File: src/rtl/sdram_sched_pkg.sv
// rtl/sdram_sched_pkg.sv - shared types and constants for the SDRAM request scheduler
package sdram_sched_pkg;

  localparam int ADDR_W = 23;
  localparam int DATA_W = 8;

  typedef enum logic [2:0] {
    S_IDLE     = 3'd0,
    S_CMD      = 3'd1,
    S_CMD_WAIT = 3'd2,
    S_REF      = 3'd3,
    S_REF_WAIT = 3'd4
  } sched_state_t;

  // Clock cycles between auto-refresh commands.
  function automatic int refresh_count(input int freq, input int us);
    return (freq / 1_000_000) * us;
  endfunction

endpackage

File: src/rtl/sdram_refresh_timer.sv
// rtl/sdram_refresh_timer.sv - refresh interval timer with owed-refresh debt and overrun flag
module sdram_refresh_timer
  import sdram_sched_pkg::*;
#(
  parameter int FREQ       = 27_000_000,
  parameter int REFRESH_US = 15,
  parameter int MAX_DEBT   = 2
) (
  input  logic clk,
  input  logic reset,
  input  logic ref_issued,
  output logic ref_owed,
  output logic ref_overrun
);

  localparam int RC = refresh_count(FREQ, REFRESH_US);
  localparam int TW = (RC > 1) ? $clog2(RC) : 1;
  localparam int DW = $clog2(MAX_DEBT + 1);
  localparam logic [TW-1:0] TIMER_LAST = TW'(RC - 1);
  localparam logic [DW-1:0] DEBT_MAX   = DW'(MAX_DEBT);

  logic [TW-1:0] r_timer;
  logic [DW-1:0] r_debt;
  logic          r_overrun;
  logic          w_wrap;

  assign w_wrap      = (r_timer == TIMER_LAST);
  assign ref_owed    = (r_debt != '0);
  assign ref_overrun = r_overrun;

  // Free-running interval counter, 0..RC-1.
  always_ff @(posedge clk or posedge reset) begin
    if (reset) begin
      r_timer <= '0;
    end else begin
      r_timer <= w_wrap ? '0 : r_timer + TW'(1);
    end
  end

  // Debt grows on each wrap and shrinks on each issued refresh; a wrap with
  // a full debt is an overrun that sticks until reset.
  always_ff @(posedge clk or posedge reset) begin
    if (reset) begin
      r_debt    <= '0;
      r_overrun <= 1'b0;
    end else if (w_wrap && !ref_issued) begin
      if (r_debt == DEBT_MAX) begin
        r_overrun <= 1'b1;
      end else begin
        r_debt <= r_debt + DW'(1);
      end
    end else if (!w_wrap && ref_issued && (r_debt != '0)) begin
      r_debt <= r_debt - DW'(1);
    end
  end

endmodule

File: src/rtl/sdram_req_sched.sv
// rtl/sdram_req_sched.sv - one-entry request buffer and command/refresh scheduler for the sdram controller
module sdram_req_sched
  import sdram_sched_pkg::*;
#(
  parameter int FREQ       = 27_000_000,
  parameter int REFRESH_US = 15,
  parameter int MAX_DEBT   = 2
) (
  input  logic              clk,
  input  logic              reset,
  input  logic              req_valid,
  output logic              req_ready,
  input  logic              req_wr,
  input  logic [ADDR_W-1:0] req_addr,
  input  logic [DATA_W-1:0] req_din,
  output logic              resp_valid,
  output logic [DATA_W-1:0] resp_data,
  output logic              rd,
  output logic              wr,
  output logic              refresh,
  output logic [ADDR_W-1:0] addr,
  output logic [DATA_W-1:0] din,
  input  logic [DATA_W-1:0] dout,
  input  logic              data_ready,
  input  logic              busy,
  output logic              ref_overrun
);

  sched_state_t      r_state;
  sched_state_t      w_state_next;
  logic              r_first;
  logic              r_pending;
  logic              r_pend_wr;
  logic [ADDR_W-1:0] r_pend_addr;
  logic [DATA_W-1:0] r_pend_din;
  logic [ADDR_W-1:0] r_addr;
  logic [DATA_W-1:0] r_din;
  logic              r_cur_rd;
  logic              r_resp_valid;
  logic [DATA_W-1:0] r_resp_data;
  logic              w_ref_owed;
  logic              w_ref_issued;
  logic              w_load_cmd;

  assign w_ref_issued = (r_state == S_REF);
  assign w_load_cmd   = (r_state == S_IDLE) && (w_state_next == S_CMD);

  assign req_ready  = !r_pending;
  assign rd         = (r_state == S_CMD) && !r_pend_wr;
  assign wr         = (r_state == S_CMD) && r_pend_wr;
  assign refresh    = w_ref_issued;
  assign addr       = r_addr;
  assign din        = r_din;
  assign resp_valid = r_resp_valid;
  assign resp_data  = r_resp_data;

  sdram_refresh_timer #(
    .FREQ       (FREQ),
    .REFRESH_US (REFRESH_US),
    .MAX_DEBT   (MAX_DEBT)
  ) u_refresh_timer (
    .clk         (clk),
    .reset       (reset),
    .ref_issued  (w_ref_issued),
    .ref_owed    (w_ref_owed),
    .ref_overrun (ref_overrun)
  );

  // Next state: refresh wins over a pending request; the first wait cycle
  // ignores busy because the controller raises it one cycle after a pulse.
  always_comb begin
    w_state_next = r_state;
    case (r_state)
      S_IDLE: begin
        if (!busy) begin
          if (w_ref_owed) begin
            w_state_next = S_REF;
          end else if (r_pending) begin
            w_state_next = S_CMD;
          end
        end
      end
      S_CMD:   w_state_next = S_CMD_WAIT;
      S_REF:   w_state_next = S_REF_WAIT;
      S_CMD_WAIT, S_REF_WAIT: begin
        if (!r_first && !busy) begin
          w_state_next = S_IDLE;
        end
      end
      default: w_state_next = S_IDLE;
    endcase
  end

  // State register and the busy-mask flag for the first wait cycle.
  always_ff @(posedge clk or posedge reset) begin
    if (reset) begin
      r_state <= S_IDLE;
      r_first <= 1'b0;
    end else begin
      r_state <= w_state_next;
      r_first <= (r_state == S_CMD) || (r_state == S_REF);
    end
  end

  // One-entry request buffer; it frees up as the command pulse goes out.
  always_ff @(posedge clk or posedge reset) begin
    if (reset) begin
      r_pending   <= 1'b0;
      r_pend_wr   <= 1'b0;
      r_pend_addr <= '0;
      r_pend_din  <= '0;
    end else if (r_state == S_CMD) begin
      r_pending <= 1'b0;
    end else if (req_valid && !r_pending) begin
      r_pending   <= 1'b1;
      r_pend_wr   <= req_wr;
      r_pend_addr <= req_addr;
      r_pend_din  <= req_din;
    end
  end

  // Controller operands are loaded just before the pulse and then held.
  always_ff @(posedge clk or posedge reset) begin
    if (reset) begin
      r_addr   <= '0;
      r_din    <= '0;
      r_cur_rd <= 1'b0;
    end else if (w_load_cmd) begin
      r_addr   <= r_pend_addr;
      r_din    <= r_pend_din;
      r_cur_rd <= !r_pend_wr;
    end
  end

  // Capture read data only while waiting on our own read.
  always_ff @(posedge clk or posedge reset) begin
    if (reset) begin
      r_resp_valid <= 1'b0;
      r_resp_data  <= '0;
    end else begin
      r_resp_valid <= 1'b0;
      if ((r_state == S_CMD_WAIT) && r_cur_rd && data_ready) begin
        r_resp_valid <= 1'b1;
        r_resp_data  <= dout;
      end
    end
  end

endmodule

File: config.mk
export PLATFORM = ihp-sg13g2
export DESIGN_NAME = sdram_req_sched
export DESIGN_NICKNAME = d
export VERILOG_FILES = /design/src/rtl/sdram_sched_pkg.sv /design/src/rtl/sdram_refresh_timer.sv /design/src/rtl/sdram_req_sched.sv
export SDC_FILE = /design/constraint.sdc
export NUM_CORES = 1
export LEC_CHECK = 0
export ABC_AREA = 1
export BUFFER_PORTS_ARGS = -buffer_cell sg13g2_buf_2
export CORE_MARGIN = 24
export CORE_UTILIZATION = 51
export DETAILED_ROUTE_END_ITERATION = 16
export PLACE_DENSITY = 0.75
export SYNTH_ARGS = -nofsm -noshare
export SYNTH_HDL_FRONTEND = slang
export SYNTH_SLANG_ARGS = --single-unit
File: constraint.sdc
create_clock -name clk -period 5.2 [get_ports clk]
set_clock_uncertainty 0.1 [all_clocks]
set_input_delay 0.52 -clock clk [delete_from_list [all_inputs] [get_ports clk]]
set_output_delay 0.52 -clock clk [all_outputs]
set_load 0.03 [all_outputs]
Word-level counts from Yosys, hierarchy flattened
Index checks and enable logic that the tools add are counted.

storage, ports and cells
  register bits after elaboration = 90
  input bits = 45
  output and inout port bits = 45
  logic and storage cells = 63

cells by class
  add/sub/neg operators = 3
  equality and inequality tests = 8
  multiplexer cells = 12
  bitwise logic cells = 1
  reduce and logical (&&, ||, !) cells = 25

operators by type and width
  operator                                             count
  two-way mux 3 bit                                    4
  case mux 3 bit (4 select lines)                      1
  logical AND 1 bit                                    10
  adder 9 x 1 -> 9 bit, second input constant          1
  equality test 9 bit, second input constant           1
  two-way mux 9 bit                                    1
  equality test 3 x 1 -> 1 bit, second input constant  2
  equality test 3 x 2 -> 1 bit, second input constant  2
  zero test 1 bit                                      6
  two-way mux 2 bit                                    3
  AND reduction 2 bit                                  3
  nonzero test 2 bit                                   3
  equality test 3 bit, second input constant           1
  zero test 3 bit                                      1
  two-way mux 1 bit                                    3
  adder 2 x 1 -> 2 bit, second input constant          1
  equality test 2 bit, second input constant           1
  != test 2 bit, second input constant                 1
  OR reduction 2 bit                                   1
  subtractor 2 x 1 -> 2 bit, second input constant     1
  logical OR 1 bit                                     1
  inverter 1 bit                                       1

Depth between registers and ports, before layout
Gate-level depths: netlist of the first run.

  depth after elaboration = 6
  depth in mapped cells = 10
  mapped depth without buffers = 8

Hierarchy
From an unflattened synthesis of the first run, not the netlist that was laid out.

second synthesis, totals
  cell total of the unflattened synthesis = 403
  area total of the unflattened synthesis = 7248.5 sq um

modules (own cells, without submodules)
  module               times used  cells an instance  area each (sq um)
  sdram_req_sched      1           329                6143.6
  sdram_refresh_timer  1           74                 1105.0

Worst setup path after synthesis of the first run
No wires, ideal clock.

  path type = input port to flip-flop
  start point = input port busy
  end point = register r_addr[0], in the netlist addr[0]
  arrival = 1.081 ns
  data required time = 4.978 ns
  setup slack = 3.897 ns
  stages on the path = 10
  buffers on the path = 2
  path through = inv_2 -> nand2b_1 -> nand2_1 -> nand2_1 -> nor2_2 -> nand2_2 -> buf_8 -> buf_8 -> nand2_1 -> o21ai_1

between the ends
  longest elaborated chain between the ends = 6
  elaborated cells between the ends (all ways) = 7
  classes of those cells = eq/ne: 1; mux: 3; reduce/logical: 3

ends and longest elaborated chain
  element                              RTL line                text
  start, declared                      sdram_req_sched.sv:25   input logic busy,
  zero test 1 bit                      sdram_req_sched.sv:86   if (!r_first && !busy) begin
  logical AND 1 bit                    sdram_req_sched.sv:86
  two-way mux 3 bit                    sdram_req_sched.sv:86
  case mux 3 bit (4 select lines) (*)  sdram_req_sched.sv:73   case (r_state)
  equality test 3 x 1 -> 1 bit (*)     sdram_req_sched.sv:46   assign w_load_cmd = (r_state == S_IDLE) && (w_state_next == S_CMD);
  logical AND 1 bit (*)                sdram_req_sched.sv:46
  end signal, assigned                 sdram_req_sched.sv:129  r_addr <= r_pend_addr;
  end, declared                        sdram_req_sched.sv:36   logic [ADDR_W-1:0] r_addr;

Every way passes the cells marked *; elsewhere a longest branch is shown, timed or not.
A chain may end at the register's enable or synchronous reset.

Final worst setup path of the first run
  start point = register r_state[1]
  end point = register r_din[4], in the netlist din[4]

between the ends
  longest elaborated chain between the ends = 6
  elaborated cells between the ends (all ways) = 13
  classes of those cells = eq/ne: 5; mux: 5; reduce/logical: 3

ends and longest elaborated chain
  element                          RTL line                text
  start, declared                  sdram_req_sched.sv:29   sched_state_t r_state;
  start signal, assigned           sdram_req_sched.sv:100  r_state <= w_state_next;
  two-way mux 3 bit                sdram_req_sched.sv:78   end else if (r_pending) begin
  two-way mux 3 bit                sdram_req_sched.sv:76   if (w_ref_owed) begin
  two-way mux 3 bit                sdram_req_sched.sv:75   if (!busy) begin
  case mux 3 bit (4 select lines)  sdram_req_sched.sv:73
  equality test 3 x 1 -> 1 bit     sdram_req_sched.sv:46
  logical AND 1 bit (*)            sdram_req_sched.sv:46
  end signal, assigned             sdram_req_sched.sv:130  r_din <= r_pend_din;
  end, declared                    sdram_req_sched.sv:37   logic [DATA_W-1:0] r_din;

Marked as above.

==> results of run 1 <==
## final timing paths
path	startpoint	to
max in group asynchronous	reset	resp_data[6]$_DFFE_PP0P_
hold / removal	u_refresh_timer.r_timer[0]$_DFF_PP0_	u_refresh_timer.r_timer[0]$_DFF_PP0_
setup / recovery	r_state[1]$_DFF_PP0_	din[4]$_DFFE_PP0P_
setup reg to reg	r_state[1]$_DFF_PP0_	din[4]$_DFFE_PP0P_
hold reg to reg	u_refresh_timer.r_timer[0]$_DFF_PP0_	u_refresh_timer.r_timer[0]$_DFF_PP0_
min in group asynchronous	reset	r_pend_din[0]$_DFFE_PP0P_
## report_power, final
group          internal [mW]  total [mW]  switching [mW]
Clock                  0.235       0.401           0.165
Sequential              1.32        1.39          0.0769
Combinational          0.208       0.602           0.394
Total                   1.76        2.40           0.636
## flip-flops by register name, indices dropped and copies added, names as in the netlist
register	flops
r_pend_addr	23
addr	23
r_state	3
r_pend_wr	1
resp_valid	1
r_first	1
resp_data	8
r_pend_din	8
u_refresh_timer.r_debt	2
r_cur_rd	1
u_refresh_timer.ref_overrun	1
r_pending	1
u_refresh_timer.r_timer	9
din	8
## through the flow
stage          worst slack [ns]  instances  hold WS [ns]  total power, mW
2_1_floorplan              2.82        363         0.146             1.83
3_3_place_gp               3.42        470         0.157             1.99
6_report                   3.58        493         0.170             2.40
5_1_grt                    3.40        493         0.194             2.52
3_5_place_dp               3.36        470         0.162             2.02
4_1_cts                    3.59        493         0.171             2.42
## final cells by class
cell class                      instances  area (µm²)
Fill cell                             662        4590
Sequential cell                        90        4410
Multi-Input combinational cell        204        1800
Timing Repair Buffer                  122        1050
Clock buffer                           17         392
Inverter                               54         305
Clock inverter                          6        32.7
## per-layer routing
metal	part of all wire, %	up-vias	track usage, %
Metal1	-	1487	-
Metal2	51	1176	15.0
Metal3	47	27	10.5
Metal4	1.4	0	0
Metal5	0	-	0
## cells by family (layout without fill, tap and decap cells)
logic type | after synthesis | in the layout | synth area share (%)
AND/OR/NAND/NOR | 120 | 120 | 14.0
buffers and inverters | 69 | 199 | 8.04
AO/OA/AOI/OAI | 73 | 73 | 9.84
XOR/XNOR | 3 | 3 | 0.645
multiplexers | 8 | 8 | 2.15
flip-flops | 90 | 90 | 65.3
## cell usage in the layout (no fill, tap or decap), types with 2 or more instances in the layout
cell type   n
dfrbpq_1   90
buf_2      89
inv_1      56
nand2_1    48
nor2_1     46
a21oi_1    37
o21ai_1    35
buf_1      33
buf_8      16
nand3_1    11
mux2_1      8
nor3_1      5
inv_2       3
nor2_2      2
nand2_2     2
nand4_1     2
xnor2_1     2
==> results by group, run 1 <==
Status
  – Status: complete, but fails checks
  – Violated checks: fanout limit

Worst setup path
  – CP Capture Type: flop
  – Crit path DAT: approximately 1.7 ns
  – Worst R2R Path Depth: 11
  – Crit path max-delay cell type: dfrbpq_1
  – Worst path bufs/invs: 4
  – CP max stage delay: ~0.22 ns
  – Crit path required time: ~5.3 ns
  – FF-to-FF setup slack: about 3.6 ns
  – CP cell instances: inv_4 -> nor3_1 -> nand2_1 -> nand2_1 -> nor2_2 -> nand2_2 -> buf_1 -> buf_1 -> buf_1 -> nand2_1 -> o21ai_1
  – Crit start category: flop
  – WS Path Type: flop to flop
  – Max FO, Critical Path: 8
  – Cell family with most CP delay: buffers and inverters
  – Stages on the worst setup path: 11

Detailed routing
  – Wire length per cell: 24.1 µm
  – Final WL: between 10,000 and 15,000 µm
  – DRC errors left: 0
  – DR WL Metal3: 5640 µm
  – Vias per cell: between 5 and 6
  – Metal4 routed wirelength: ~170 µm
  – Initial DRC count: approximately 120
  – Detailed Routing Iterations Pass 1: 4
  – Vias: around 2,700
  – DRT antenna net count: 0
  – Routed Metal2 length: 6070 µm

Timing
  – Final setup viols: 0
  – Fin crit share: a little under a third
  – Fmax: ~620 MHz
  – Setup TNS: 0 ns
  – Max-slew headroom: between 80% and 90%
  – Final hold viol count: 0
  – Max Slew Vio Count: 0
  – Slew @ Worst Pin: roughly 0.28 ns
  – Max-fanout violation count: 1
  – Minimum clock period: 1.62 ns
  – RSZ-0062 raised after global routing: no

Clocking
  – Root buf cell: buf_4
  – Worst-Skew Late Latency: 0.33 ns
  – CTS sink cnt: 90
  – Cts hold-fix bufs: 0
  – Resize count post-CTS: 0
  – Postcts setup bufs: 0
  – Worst-case clock buffer depth: 2
  – Clock transition at path regs: ~0.040 ns
  – CTS tree: built
  – H-tree depth: 4
  – CTS buffer count: 17

Placement
  – Final HPWL DP: between 9000 and 10,000 µm
  – IO Port Bufs: about 90
  – DP Area: approximately 7600 µm²
  – Gpl congestion: 0.544

Logic synthesis
  – Syn nets: 408
  – Commonest cells post-synth: dfrbpq_1, inv_1, nand2_1
  – Synth Register Bits: 90
  – Synth top area cells: dfrbpq_1, nand2_1, a21oi_1
  – Post-synth top area share: between 60% and 70%
  – Most frequent cell after synthesis: dfrbpq_1
  – Synth cell types: 23
  – Avg Inst Size Synth: between 15 and 20 µm²
  – Synth warn: 1
  – Synthesized area: slightly below 7000 µm²
  – Leading area contributor after synthesis: dfrbpq_1
  – Main synth FF type: dfrbpq_1
  – Post-synthesis cell count: about 360
  – Seq/Total Area, Yosys: approximately two thirds

Floorplan
  – Tap cells: 0
  – Initial Util: between 50% and 60%
  – Core ar.: ~13,000 µm²
  – I/O pins: 90
  – Die height: between 150 and 200 µm
  – DIE AREA: around 27,000 µm²
  – Site row count: 29
  – Chip width: 163 µm

Global route
  – Grt total ovfl: 0
  – Vias in the first global route: 2,850
  – GRT Util Overall: ~6.3%
  – Largest net degree at the start of global routing: 17
  – Initial antenna violation count: 0
  – Global-route wire length before repair: 18,400 µm

Min path
  – Hold Crit Class: flop to flop
  – Hold Path Depth: 1

Run
  – Max-cap violation count: 0

Cells and area
  – Fin nets: roughly 530
  – Final instance area: 7980 µm²
  – Layout area overhead: 18.3%
  – Fin util: between 60 and 70%
  – ANT cells: 0
  – Layout cell share with drive strength beyond 1: 23.3%

Pwr
  – Pwr Density: 300 nW/µm²
  – Maximum VDD drop: approximately 3.8 mV
  – Static leakage: 330 nW
Note: power is estimated with default switching activity, not from simulation.
==> inputs of run 2 (changes only) <==
==> constraint.sdc (replaced) <==
create_clock -name clk -period 1.65 [get_ports clk]
set_clock_uncertainty 0.1 [all_clocks]
set_input_delay 0.165 -clock clk [delete_from_list [all_inputs] [get_ports clk]]
set_output_delay 0.165 -clock clk [all_outputs]
set_load 0.03 [all_outputs]
==> results by group, run 2 (synthesized netlist as in run 1, its figures left out) <==
Pwr
  – Comb power frac: 26.0%
  – Clock Power Share: between 10% and 20%
  – Static leakage: slightly above 300 nW
  – Net switching power: approximately 2.0 mW
  – Maximum VDD drop: roughly 12 mV
  – Pwr Density: 872 nW/µm²
  – P_int: ~5.6 mW
  – Sw Ratio: about a quarter
  – Sequential Power Share: a little under three fifths

Global route
  – Vias in the first global route: approximately 3,000
  – Largest net degree at the start of global routing: 17
  – Global-route wire length before repair: about 19,000 µm
  – Initial antenna violation count: 0
  – Grt total ovfl: 0
  – GRT Util Overall: roughly 6.5%

Timing
  – Slew @ Worst Pin: ~0.27 ns
  – Fmax: 763 MHz
  – Setup TNS: 0 ns
  – Fin crit share: between 70% and 80%
  – Final hold viol count: 0
  – Max-slew headroom: between 80% and 90%
  – Max Slew Vio Count: 0
  – Final Hold Slack: ~0.013 ns
  – PnR worst setup slack: between 0.3 and 0.4 ns
  – Max-fanout violation count: 1
  – Minimum clock period: 1.31 ns
  – RSZ-0062 raised after global routing: no
  – Final setup viols: 0

Detailed routing
  – Metal4 routed wirelength: 108 µm
  – Routed Metal2 length: 6640 µm
  – DR WL Metal3: roughly 5600 µm
  – Initial DRC count: 185
  – Vias per cell: about 5.2
  – Vias: between 2,000 and 3,000
  – Wire length per cell: approximately 23 µm
  – DRT antenna net count: 0
  – Detailed Routing Iterations Pass 1: 4
  – DRC errors left: 0
  – Final WL: ~12,000 µm

Clocking
  – Postcts setup bufs: 0
  – Worst-case clock buffer depth: 2
  – Resize count post-CTS: 0
  – Cts hold-fix bufs: 43
  – Clock transition at path regs: 0.03 ns
  – CTS sink cnt: 90
  – CTS buffer count: 17
  – CTS tree: built
  – Root buf cell: buf_4
  – H-tree depth: 4
  – Worst-Skew Late Latency: ~0.33 ns

Worst setup path
  – Crit path DAT: roughly 1.4 ns
  – Cell family with most CP delay: simple AND/OR/NAND/NOR gates
  – Worst path bufs/invs: 3
  – RR Startpoint: r_state[1]$_DFF_PP0_
  – Crit start category: flop
  – Worst Setup SP: r_state[1]$_DFF_PP0_
  – CP Capture Type: flop
  – Crit path max-delay cell type: dfrbpq_1
  – Crit path required time: about 1.8 ns
  – WS Path Type: flop to flop
  – CP cell instances: inv_4 -> nor3_1 -> nand2_1 -> nand2_1 -> nor2_2 -> nand2_2 -> buf_1 -> buf_1 -> nand2_1 -> o21ai_1
  – CP max stage delay: around 0.23 ns
  – Max FO, Critical Path: 8
  – Critical path's most frequent cell: nand2_1

Floorplan
  – Tap cells: 0
  – Chip width: approximately 160 µm
  – Site row count: 29
  – DIE AREA: 26,600 µm²
  – Initial Util: between 50% and 60%
  – I/O pins: 90
  – Core ar.: between 10,000 and 15,000 µm²
  – Die height: ~160 µm

Status
  – Status: complete, but fails checks
  – Violated checks: fanout limit

Cells and area
  – Commonest non-fill, non-tap cell in the layout: buf_2
  – ANT cells: 0
  – Fin nets: 585
  – Layout area overhead: 29.9%
  – Most frequent cells in the layout: buf_2, dfrbpq_1, inv_1, nand2_1, nor2_1
  – Layout Cells excl Fill: between 500 and 600
  – Layout cell share with drive strength beyond 1: between 20% and 30%

Placement
  – IO Port Bufs: 89
  – Gpl congestion: roughly 0.54
  – Final HPWL DP: about 9500 µm
  – Post-place setup slack: roughly 0.36 ns
  – Placed Instances: approximately 480

Min path
  – Hold Crit Class: primary input to flop
  – HP Start: busy

Run
  – Max-cap violation count: 0
-- run 2: cell count changes in the layout (fill, tap and decap cells not counted) --
| cell | change |
|---|---|
| inv_2 | +1 |
| buf_2 | +2 |
| buf_1 | +5 |
| dlygate4sd3_1 | +43 |
| buf_8 | +1 |
| inv_1 | -1 |
-- run 2: final timing paths --
kind | to | slack, ns | depth (start not counted)
setup / recovery | din[7]$_DFFE_PP0P_ | 0.34 | 10
hold / removal | r_state[0]$_DFF_PP0_ | 0.01 | 4
setup reg to reg | din[7]$_DFFE_PP0P_ | 0.34 | 10
hold reg to reg | u_refresh_timer.r_timer[0]$_DFF_PP0_ | 0.17 | 1
max in group asynchronous | resp_data[0]$_DFFE_PP0P_ | 0.57 | 5
min in group asynchronous | r_pend_din[6]$_DFFE_PP0P_ | 0.37 | 3
-- run 2: area by class of cell --
cell class / instances / area, µm²
clock buffer: 17 / 392
inverter: 54 / 307
multi-input combinational: 204 / 1800
fill: 561 / 3810
clock inverter: 6 / 32.7
sequential: 90 / 4410
timing repair buffer: 173 / 1830
-- run 2: stage by stage --
| step | power [mW] | area (µm²) | util (%) |
|---|---|---|---|
| 2_1_floorplan | 5.75 | 6750 | - |
| 3_3_place_gp | 6.30 | 7640 | 60.7 |
| 3_5_place_dp | 6.38 | 7640 | 60.7 |
| 4_1_cts | 7.71 | 8770 | 69.7 |
| 5_1_grt | 8.05 | 8770 | 69.7 |
| 6_report | 7.65 | 8770 | 69.7 |
-- run 2: layer usage --
| layer | share of wire [%] | up-vias | global-route usage (%) |
|---|---|---|---|
| Metal1 | - | 1581 | - |
| Metal2 | 54 | 1243 | 16.1 |
| Metal3 | 45 | 25 | 10.6 |
| Metal4 | 0.87 | 0 | 0.0171 |
| Metal5 | 0 | - | 0 |
-- run 2: power by group through the flow --
stage / Combinational [mW] / Sequential (mW) / Clock [mW]
floorplan: 0.945 / 4.81 / 0
global placement: 1.89 / 4.42 / 0
detailed placement: 1.95 / 4.43 / 0
CTS: 2.02 / 4.40 / 1.29
global route: 2.21 / 4.46 / 1.38
finish: 1.99 / 4.40 / 1.26
-- run 2: worst reg2reg max path: stages, from the launching register on --
cell and delay, ns:
dfrbpq_1 0.23, inv_4 0.05, nor3_1 0.12, nand2_1 0.07, nand2_1 0.05, nor2_2 0.05, nand2_2 0.07, buf_1 0.13
buf_1 0.17, nand2_1 0.09, o21ai_1 0.05
